==> src/rtl/rs_div_station.sv <==
//------------------------------------------------------------------------------
// rs_div_station : reservation station feeding the divide/remainder unit
// Revision       : 1.0 - initial release
//------------------------------------------------------------------------------
`default_nettype none

module rs_div_station #(
  parameter int DEPTH = 4,
  parameter int IDXW  = 2
) (
  input  logic            clk,
  input  logic            reset,
  input  logic            div_rs_on,
  input  logic [31:0]     in_operand1,
  input  logic [31:0]     in_operand2,
  input  logic [7:0]      in_op1_phy,
  input  logic [7:0]      in_op2_phy,
  input  logic [1:0]      in_valid,
  input  logic [2:0]      in_func3,
  input  logic [7:0]      in_rd_phy,
  input  logic [31:0]     in_inst_num,
  input  logic            cdb_valid,
  input  logic [7:0]      cdb_phy,
  input  logic [31:0]     cdb_data,
  input  logic            flush,
  input  logic            issue_ready,
  output logic            issue_valid,
  output logic [31:0]     issue_operand1,
  output logic [31:0]     issue_operand2,
  output logic [2:0]      issue_func3,
  output logic [7:0]      issue_rd_phy,
  output logic [31:0]     issue_inst_num,
  output logic            rs_full,
  output logic [IDXW:0]   rs_count
);

  localparam logic [IDXW:0] C_DEPTH = (IDXW+1)'(DEPTH);

  // Entry storage
  logic [DEPTH-1:0] r_busy;
  logic [DEPTH-1:0] r_rdy1;
  logic [DEPTH-1:0] r_rdy2;
  logic [31:0]      r_val1  [DEPTH];
  logic [31:0]      r_val2  [DEPTH];
  logic [7:0]       r_tag1  [DEPTH];
  logic [7:0]       r_tag2  [DEPTH];
  logic [2:0]       r_func3 [DEPTH];
  logic [7:0]       r_rd    [DEPTH];
  logic [31:0]      r_inst  [DEPTH];

  // Issue register
  logic             r_issue_valid;
  logic [31:0]      r_issue_op1;
  logic [31:0]      r_issue_op2;
  logic [2:0]       r_issue_func3;
  logic [7:0]       r_issue_rd;
  logic [31:0]      r_issue_inst;

  logic [DEPTH-1:0] w_elig;
  logic [DEPTH-1:0] w_wake1;
  logic [DEPTH-1:0] w_wake2;
  logic             w_sel_found;
  logic [IDXW-1:0]  w_sel_idx;
  logic [31:0]      w_sel_inst;
  logic             w_free_found;
  logic [IDXW-1:0]  w_free_idx;
  logic [IDXW:0]    w_count;
  logic             w_full;
  logic             w_load;
  logic             w_alloc;
  logic             w_byp1;
  logic             w_byp2;

  generate
    for (genvar g = 0; g < DEPTH; g++) begin : g_entry
      assign w_elig[g]  = r_busy[g] & r_rdy1[g] & r_rdy2[g];
      assign w_wake1[g] = cdb_valid & r_busy[g] & ~r_rdy1[g] & (r_tag1[g] == cdb_phy);
      assign w_wake2[g] = cdb_valid & r_busy[g] & ~r_rdy2[g] & (r_tag2[g] == cdb_phy);
    end
  endgenerate

  // Oldest eligible entry; strict compare keeps the lowest index on ties
  always_comb begin
    w_sel_found = 1'b0;
    w_sel_idx   = '0;
    w_sel_inst  = '0;
    for (int i = 0; i < DEPTH; i++) begin
      if (w_elig[i] && (!w_sel_found || (r_inst[i] < w_sel_inst))) begin
        w_sel_found = 1'b1;
        w_sel_idx   = IDXW'(i);
        w_sel_inst  = r_inst[i];
      end
    end
  end

  always_comb begin
    w_free_found = 1'b0;
    w_free_idx   = '0;
    for (int i = 0; i < DEPTH; i++) begin
      if (!r_busy[i] && !w_free_found) begin
        w_free_found = 1'b1;
        w_free_idx   = IDXW'(i);
      end
    end
  end

  always_comb begin
    w_count = '0;
    for (int i = 0; i < DEPTH; i++) begin
      w_count = w_count + (IDXW+1)'(r_busy[i]);
    end
  end

  assign w_full  = (w_count == C_DEPTH);
  assign w_load  = ~r_issue_valid | issue_ready;
  assign w_alloc = div_rs_on & ~w_full & w_free_found;
  assign w_byp1  = cdb_valid & ~in_valid[1] & (in_op1_phy == cdb_phy);
  assign w_byp2  = cdb_valid & ~in_valid[0] & (in_op2_phy == cdb_phy);

  // Wakeup touches only busy entries and allocation only a free one, while
  // the issued entry is always busy and ready, so the three never collide.
  always_ff @(posedge clk) begin
    if (reset) begin
      r_busy        <= '0;
      r_rdy1        <= '0;
      r_rdy2        <= '0;
      for (int i = 0; i < DEPTH; i++) begin
        r_val1[i]  <= '0;
        r_val2[i]  <= '0;
        r_tag1[i]  <= '0;
        r_tag2[i]  <= '0;
        r_func3[i] <= '0;
        r_rd[i]    <= '0;
        r_inst[i]  <= '0;
      end
      r_issue_valid <= 1'b0;
      r_issue_op1   <= '0;
      r_issue_op2   <= '0;
      r_issue_func3 <= '0;
      r_issue_rd    <= '0;
      r_issue_inst  <= '0;
    end else if (flush) begin
      r_busy        <= '0;
      r_issue_valid <= 1'b0;
    end else begin
      for (int i = 0; i < DEPTH; i++) begin
        if (w_wake1[i]) begin
          r_val1[i] <= cdb_data;
          r_rdy1[i] <= 1'b1;
        end
        if (w_wake2[i]) begin
          r_val2[i] <= cdb_data;
          r_rdy2[i] <= 1'b1;
        end
      end

      if (w_alloc) begin
        r_busy[w_free_idx]  <= 1'b1;
        r_val1[w_free_idx]  <= w_byp1 ? cdb_data : in_operand1;
        r_val2[w_free_idx]  <= w_byp2 ? cdb_data : in_operand2;
        r_rdy1[w_free_idx]  <= in_valid[1] | w_byp1;
        r_rdy2[w_free_idx]  <= in_valid[0] | w_byp2;
        r_tag1[w_free_idx]  <= in_op1_phy;
        r_tag2[w_free_idx]  <= in_op2_phy;
        r_func3[w_free_idx] <= in_func3;
        r_rd[w_free_idx]    <= in_rd_phy;
        r_inst[w_free_idx]  <= in_inst_num;
      end

      if (w_load) begin
        if (w_sel_found) begin
          r_issue_valid     <= 1'b1;
          r_issue_op1       <= r_val1[w_sel_idx];
          r_issue_op2       <= r_val2[w_sel_idx];
          r_issue_func3     <= r_func3[w_sel_idx];
          r_issue_rd        <= r_rd[w_sel_idx];
          r_issue_inst      <= r_inst[w_sel_idx];
          r_busy[w_sel_idx] <= 1'b0;
        end else begin
          r_issue_valid <= 1'b0;
        end
      end
    end
  end

  assign issue_valid    = r_issue_valid;
  assign issue_operand1 = r_issue_op1;
  assign issue_operand2 = r_issue_op2;
  assign issue_func3    = r_issue_func3;
  assign issue_rd_phy   = r_issue_rd;
  assign issue_inst_num = r_issue_inst;
  assign rs_full        = w_full;
  assign rs_count       = w_count;

endmodule

`default_nettype wire

==> config.mk <==
export PLATFORM = ihp-sg13g2
export DESIGN_NAME = rs_div_station
export DESIGN_NICKNAME = d
export VERILOG_FILES = /design/src/rtl/rs_div_station.sv
export SDC_FILE = /design/constraint.sdc
export NUM_CORES = 1
export LEC_CHECK = 0
export ABC_AREA = 1
export BUFFER_PORTS_ARGS = -buffer_cell sg13g2_buf_2
export CORE_MARGIN = 22
export CORE_UTILIZATION = 50
export CTS_BUF_LIST = sg13g2_buf_4
export DETAILED_ROUTE_END_ITERATION = 16
export PLACE_DENSITY = 0.73
export SLEW_MARGIN = 20
export SYNTH_ARGS = -nofsm -noshare
export SYNTH_HDL_FRONTEND = slang
export SYNTH_SLANG_ARGS = --single-unit
==> constraint.sdc <==
create_clock -name clk -period 3.9 [get_ports clk]
set_input_delay 0.195 -clock clk [delete_from_list [all_inputs] [get_ports clk]]
set_output_delay 0.195 -clock clk [all_outputs]
set_load 0.02 [all_outputs]
==> results.py, run 1 <==
metrics = {
    "timing": {
        "fin_skew_ps": 42.5,
        "post-route-period-util_pct": 138,
        "period_needed_ps": 5380,
        "fmax_ghz": 0.186,
        "drv_fanout": 1,
        "worst_pin_slew_ps": 857,
        "relSlewSlack_pct": 65.8,
        "rsz0062_at_grt": "yes",
        "setup_violations": 111,
        "finalMaxSlewViolations": 0,
        "worst_slack_ps": -1480,
        "hold_viol_final": 0,
    },
    "clock_tree": {
        "numCtsBuffers": 128,
        "clock-sinks": 612,
        "cts_buffer_depth": 3,
        "cts_tree": "done",
        "clk_latency_ps": 570,
        "cts_root_buf": "buf_4",
        "h-tree-depth": 4,
        "clkTransAtPathRegs_ps": 50,
    },
    "pwr": {
        "power.density_mw_per_mm2": 149,
        "power.leakage_nw": 3230,
        "vdd_drop_max_v": 0.00673,
    },
    "layout": {
        "fin_cells": 6266,
        "final_core_util_pct": 65.3,
        "final_net_count": 6376,
        "drive_above_1_share_pct": 16.8,
        "fin_area_sq_mm": 0.0827,
        "area_growth_pct": 30.0,
        "n_antenna_cell": 0,
    },
    "run_status": {
        "status": "complete, but fails checks",
        "violations": "fanout limit, setup timing",
    },
    "setup_path": {
        "crit_fanout": 7,
        "setup.worst_path.start_class": "flip-flop",
        "path_common_cell": "buf_1",
        "max_stage_delay_ps": 200,
        "critPathRequiredTime_ps": 4310,
        "slowest_stage": "dfrbpq_2",
        "endpoint_kind": "flip-flop",
        "critPathKind": "flip-flop to flip-flop",
        "cp.arrival_ps": 5790,
    },
    "synthesis": {
        "ys_seq_elements": 612,
        "synth_largest_area_cell": "dfrbpq_1",
        "yosys_warnings": 1,
        "yosys-top-cells-area": "dfrbpq_1 (47%), nand2_1 (13%), o21ai_1 (6.6%), nor2_1 (3.7%), a22oi_1 (3.7%)",
        "syn-cell-area_sq_mm": 0.0636,
        "syn_inst": 4489,
        "synth_cell_types": 39,
        "synth.most_common_cell": "nand2_1",
        "yosysSeqAreaShare_pct": 47.1,
        "avgSynthCellArea_sq_um": 14.2,
        "synth_flop_cell": "dfrbpq_1",
        "yosysTopAreaCellShare_pct": 47.1,
        "synth_common_cells": "nand2_1 (1160), dfrbpq_1 (612), o21ai_1 (464), inv_1 (361), nor2_1 (326)",
    },
    "place": {
        "dp_hpwl_um": 129000,
        "dp_cells": 5766,
        "gp_congestion": 0.533,
        "port_buffers": 282,
        "place_area_sq_mm": 0.0732,
    },
    "grt": {
        "grt_pass1_vias": 35100,
        "grt_first_pass_wirelength_um": 252000,
        "antenna_found_initial": 2,
        "grt_max_degree": 17,
        "grt-ovfl-total": 0,
        "grt.total_usage_pct": 13.4,
    },
    "die": {
        "die_h_um": 401,
        "n_tap_cell": 0,
        "die_width_um": 401,
        "design.core.area_sq_mm": 0.127,
        "placementRows": 94,
        "dieArea_sq_mm": 0.161,
        "initial_utilization_pct": 50.3,
        "pin_count": 283,
    },
    "detailed_routing": {
        "num_vias": 36000,
        "drt_iter0_markers": 2435,
        "vias_per_cell": 5.74,
        "drc": 0,
        "wl_per_cell_um": 27.4,
        "first_pass_iters": 5,
        "ant_nets": 0,
        "routed_wl_um": 172000,
    },
    "run": {
        "cap_violations": 0,
    },
    "hold_path": {
        "min_path_type": "primary input to flip-flop",
    },
}
per-stage QoR:
step	worst slack (ps)	setup TNS [ps]	hold WS [ps]	power (mW)
after floorplan	-276	-23940	277	9.11
after global placement	-1290	-120820	287	9.36
after detailed placement	-1400	-135540	290	9.36
after CTS	-1120	-115270	0.0392	12.3
after global routing	-1850	-195490	5.87	12.6
final	-1480	-155520	77.6	12.3
logic make-up after synthesis:
| kind of cell | after synthesis | synth area share (%) |
|---|---|---|
| AOI/OAI and AO/OA | 1001 | 15.5 |
| muxes | 24 | 0.685 |
| and+or+nand+nor | 2092 | 26.0 |
| xor gates and xnor gates | 38 | 0.867 |
| DFF | 612 | 47.1 |
| other | 1 | 0.0114 |
| buffers and inverters | 721 | 9.74 |
per-layer routing:
layer   share of wire (%)  vias to the layer above  GRT usage, %  routed length, um
Metal3                 44                     1502          21.3              74800
Metal4                6.3                       40         0.568              10800
Metal5               0.25                        -        0.0297                428
Metal2                 50                    16500          32.8              85800
Metal1                  -                    17900             -                  -
final timing paths:
kind / to / depth (start not counted) / start / slack, ps
min: r_val2[1][12]$_DFFE_PP_ / 5 / cdb_data[12] / 80
min reg2reg: issue_operand2[4]$_SDFFE_PP0P_ / 2 / issue_operand2[4]$_SDFFE_PP0P_ / 300
max: issue_operand2[0]$_SDFFE_PP0P_ / 56 / r_busy[0]$_SDFF_PP0_ / -1480
max reg2reg: issue_operand2[0]$_SDFFE_PP0P_ / 56 / r_busy[0]$_SDFF_PP0_ / -1480
power breakdown:
group          switching [mW]  total, mW  internal [mW]
Combinational           0.476      0.783          0.306
Sequential             0.0417       8.63           8.59
Clock                    1.64       2.91           1.27
Total                    2.16       12.3           10.2
layout by cell type (no fill, tap or decap), types with 14 or more instances in the layout:
cell type | netlist | final
o21ai_1 | 464 | 464
nor2_1 | 326 | 298
buf_2 | 7 | 323
mux2_1 | 24 | 24
nor2b_1 | 190 | 186
nor3_1 | 27 | 24
nand3_1 | 208 | 208
buf_16 | 14 | 51
inv_1 | 361 | 403
nor2_2 | 16 | 44
a22oi_1 | 216 | 216
dfrbpq_1 | 612 | 610
nand2_1 | 1160 | 951
nand2b_1 | 61 | 58
tiehi | 1 | 612
nand2_2 | 51 | 260
dlygate4sd3_1 | 0 | 195
buf_8 | 32 | 85
xor2_1 | 14 | 14
a21oi_2 | 65 | 95
inv_2 | 4 | 22
xnor2_1 | 24 | 24
buf_4 | 53 | 143
buf_1 | 226 | 661
a21oi_1 | 247 | 217
layout make-up:
class,count,area (sq um)
clock inverter,62,376
multi-input combinational,3155,28500
tie,612,4440
inverter,367,2040
timing repair buffer,1329,15400
sequential,612,30000
fill,6389,43900
clock buffer,129,1870
worst max-delay path: cells and delay by family (launching register included):
kind	cells	cell delay, ps
AND/OR/NAND/NOR	25	2280
buffers and inverters	26	2230
XOR/XNOR	1	90
AO/OA/AOI/OAI	4	400
flip-flops	1	200
repair_timing:
item                                    in CTS  in global routing
setup buffers                               79                 59
hold buffers                               186                  9
hold endpoints to repair                   465                 26
resized for setup                          247                229
pin swaps                                  119                164
endpoints found under the setup margin     111                111
sequential cells by signal, indices dropped and copies added (netlist names):
name            cells
r_func3            12
r_val1            128
r_rd               32
r_busy              4
issue_rd_phy        8
issue_func3         3
issue_valid         1
issue_inst_num     32
r_val2            128
r_inst            128
r_tag2             32
issue_operand1     32
r_rdy2              4
r_rdy1              4
issue_operand2     32
r_tag1             32
Power figures use the tool's default switching activity.
==> run 2, diff against run 1 <==
- CTS_BUF_LIST: sg13g2_buf_4 -> sg13g2_buf_2 sg13g2_buf_4 sg13g2_buf_8
- REMOVE_ABC_BUFFERS: unset -> 1
==> run 2 against run 1 <==
The flow still finishes with violations (fanout limit, setup timing); clock power increased by 21%; first-iteration DRC count decreased by 9.9%; die area unchanged; setup slack improved by 300 ps; sequential power about the same; hold slack got worse by 9.0 ps; sequential share of layout area increased by 1.2 points; critical path type unchanged; largest power group unchanged.
==> results.py, run 2 (synthesized netlist as in run 1, its figures left out) <==
metrics = {
    "run_status": {
        "status": "complete, but fails checks",
        "violations": "fanout limit, setup timing",
    },
    "timing": {
        "drv_fanout": 1,
        "fmax_ghz": 0.197,
        "period_needed_ps": 5080,
        "relSlewSlack_pct": 75.9,
        "setup_tns_ps": -123640,
        "setup_violations": 111,
        "holdWs_ps": 68.6,
        "fin_skew_ps": 14.2,
        "worst_slack_ps": -1180,
        "finalMaxSlewViolations": 0,
        "post-route-period-util_pct": 130,
        "rsz0062_at_grt": "yes",
        "hold_viol_final": 0,
        "worst_pin_slew_ps": 604,
    },
    "clock_tree": {
        "clkTransAtPathRegs_ps": 40,
        "clock-sinks": 612,
        "cts_tree": "done",
        "cts_buffer_depth": 3,
        "clk_latency_ps": 400,
        "numCtsBuffers": 94,
        "cts_root_buf": "buf_8",
        "h-tree-depth": 4,
    },
    "run": {
        "cap_violations": 0,
    },
    "layout": {
        "layout_commonest_cell": "nand2_1",
        "seq_area_sq_mm": 0.0300,
        "most-common-layout-cells": "nand2_1 (1015), buf_1 (653), tiehi (612)",
        "drive_above_1_share_pct": 16.1,
        "top_regs": "r_inst x128, r_val1 x128, r_val2 x128",
        "final_net_count": 6172,
        "multi_input_area_sq_mm": 0.0285,
        "final_core_util_pct": 63.2,
        "n_antenna_cell": 0,
        "area_growth_pct": 25.7,
        "fillers": 6711,
    },
    "place": {
        "gp_congestion": 0.536,
        "port_buffers": 282,
        "dp_hpwl_um": 127000,
    },
    "setup_path": {
        "crit_fanout": 8,
        "critPathRequiredTime_ps": 4170,
        "setup.worst_path.start_class": "flip-flop",
        "max_stage_delay_ps": 200,
        "endpoint_kind": "flip-flop",
        "slowest_stage": "dfrbpq_2",
        "cp.arrival_ps": 5350,
        "critPathKind": "flip-flop to flip-flop",
        "path_common_cell": "nand2_2",
    },
    "detailed_routing": {
        "drc": 0,
        "wl_metal4_um": 9530,
        "routed_wl_um": 164000,
        "num_vias": 34500,
        "wl_metal2_um": 82100,
        "ant_nets": 0,
        "first_pass_iters": 5,
        "metal3_wirelength_um": 72200,
        "wl_per_cell_um": 27.3,
        "vias_per_cell": 5.75,
        "drt_iter0_markers": 2194,
    },
    "pwr": {
        "power.density_mw_per_mm2": 161,
        "seqPwrFrac_pct": 67.3,
        "pwr-share-clk_pct": 27.3,
        "vdd_drop_max_v": 0.00825,
        "switchingPower_mw": 2.16,
        "combPwrFrac_pct": 5.5,
        "swShare_pct": 16.8,
        "intPower_mw": 10.7,
        "power.leakage_nw": 3330,
        "p_total_mw": 12.9,
    },
    "die": {
        "dieArea_sq_mm": 0.161,
        "design.core.area_sq_mm": 0.127,
        "n_tap_cell": 0,
        "die_h_um": 401,
        "pin_count": 283,
        "initial_utilization_pct": 50.3,
        "placementRows": 94,
        "die_width_um": 401,
    },
    "grt": {
        "antenna_found_initial": 0,
        "gr-usage-metal3_pct": 20.7,
        "grt.total_usage_pct": 12.9,
        "grt_first_pass_wirelength_um": 244000,
        "grt-ovfl-total": 0,
        "grt_pass1_vias": 34200,
        "grt_max_degree": 17,
        "metal2_usage_pct": 31.5,
        "busiest_layer": "Metal2",
        "grt_use_metal4_pct": 0.668,
    },
    "hold_path": {
        "min_path_type": "primary input to flip-flop",
    },
}
-- run 2: cell types whose count changed in the layout (fill, tap and decap cells not counted), sizes merged --
cell	change
buf	-61
inv	-61
dlygate4sd3	-140
-- run 2: per-layer routing --
layer   vias up  part of all wire (%)
Metal5        -                 0.064
Metal4       21                   5.8
Metal3     1336                    44
Metal2    15700                    50
Metal1    17500                     -
-- run 2: layout make-up --
class	count	area share, %
clock buffer	98	2.89
tie	612	5.56
timing repair buffer	1159	15.9
inverter	367	2.55
multi-input combinational	3155	35.6
sequential	612	37.5
clock inverter	1	0.00681
-- run 2: repair_timing --
action | CTS | global route
resized for setup | 237 | 229
hold buffers | 54 | 1
endpoints found under the hold margin | 54 | 1
endpoints found under the setup margin | 111 | 111
pin swaps | 100 | 171
setup buffers | 75 | 33
-- run 2: power by group through the flow --
stage                     clock [mW]  sequential, mW  combinational (mW)
final                           3.51            8.66               0.702
after global placement             0            8.74               0.620
after CTS                       3.50            8.66               0.670
after floorplan                    0            8.73               0.328
after detailed placement           0            8.74               0.626
after global routing            3.73            8.66               0.775
-- run 2: worst paths after layout --
kind	slack, ps	end	startpoint	cells past startpoint
hold / removal	70	r_tag1[1][2]$_SDFFCE_PN0P_	in_op1_phy[2]	3
setup reg to reg	-1180	issue_rd_phy[4]$_SDFFE_PP0P_	r_rdy2[0]$_SDFFE_PP0N_	55
setup / recovery	-1180	issue_rd_phy[4]$_SDFFE_PP0P_	r_rdy2[0]$_SDFFE_PP0N_	55
hold reg to reg	300	issue_operand2[0]$_SDFFE_PP0P_	issue_operand2[0]$_SDFFE_PP0P_	2
-- run 2: critical path: cells and delay by family (launching register included) --
family | cells | cell delay (ps)
flip-flops | 1 | 200
AO/OA/AOI/OAI | 4 | 380
buffers and inverters | 12 | 1140
AND/OR/NAND/NOR | 39 | 3190
-- run 2: metrics by stage --
stage | area, sq um | worst slack [ps] | cells
2_1_floorplan | 63900 | -5330 | 4746
3_3_place_gp | 72900 | -979 | 5753
3_5_place_dp | 72900 | -1290 | 5754
4_1_cts | 78600 | -996 | 5980
5_1_grt | 79900 | -1540 | 6004
6_report | 79900 | -1180 | 6004
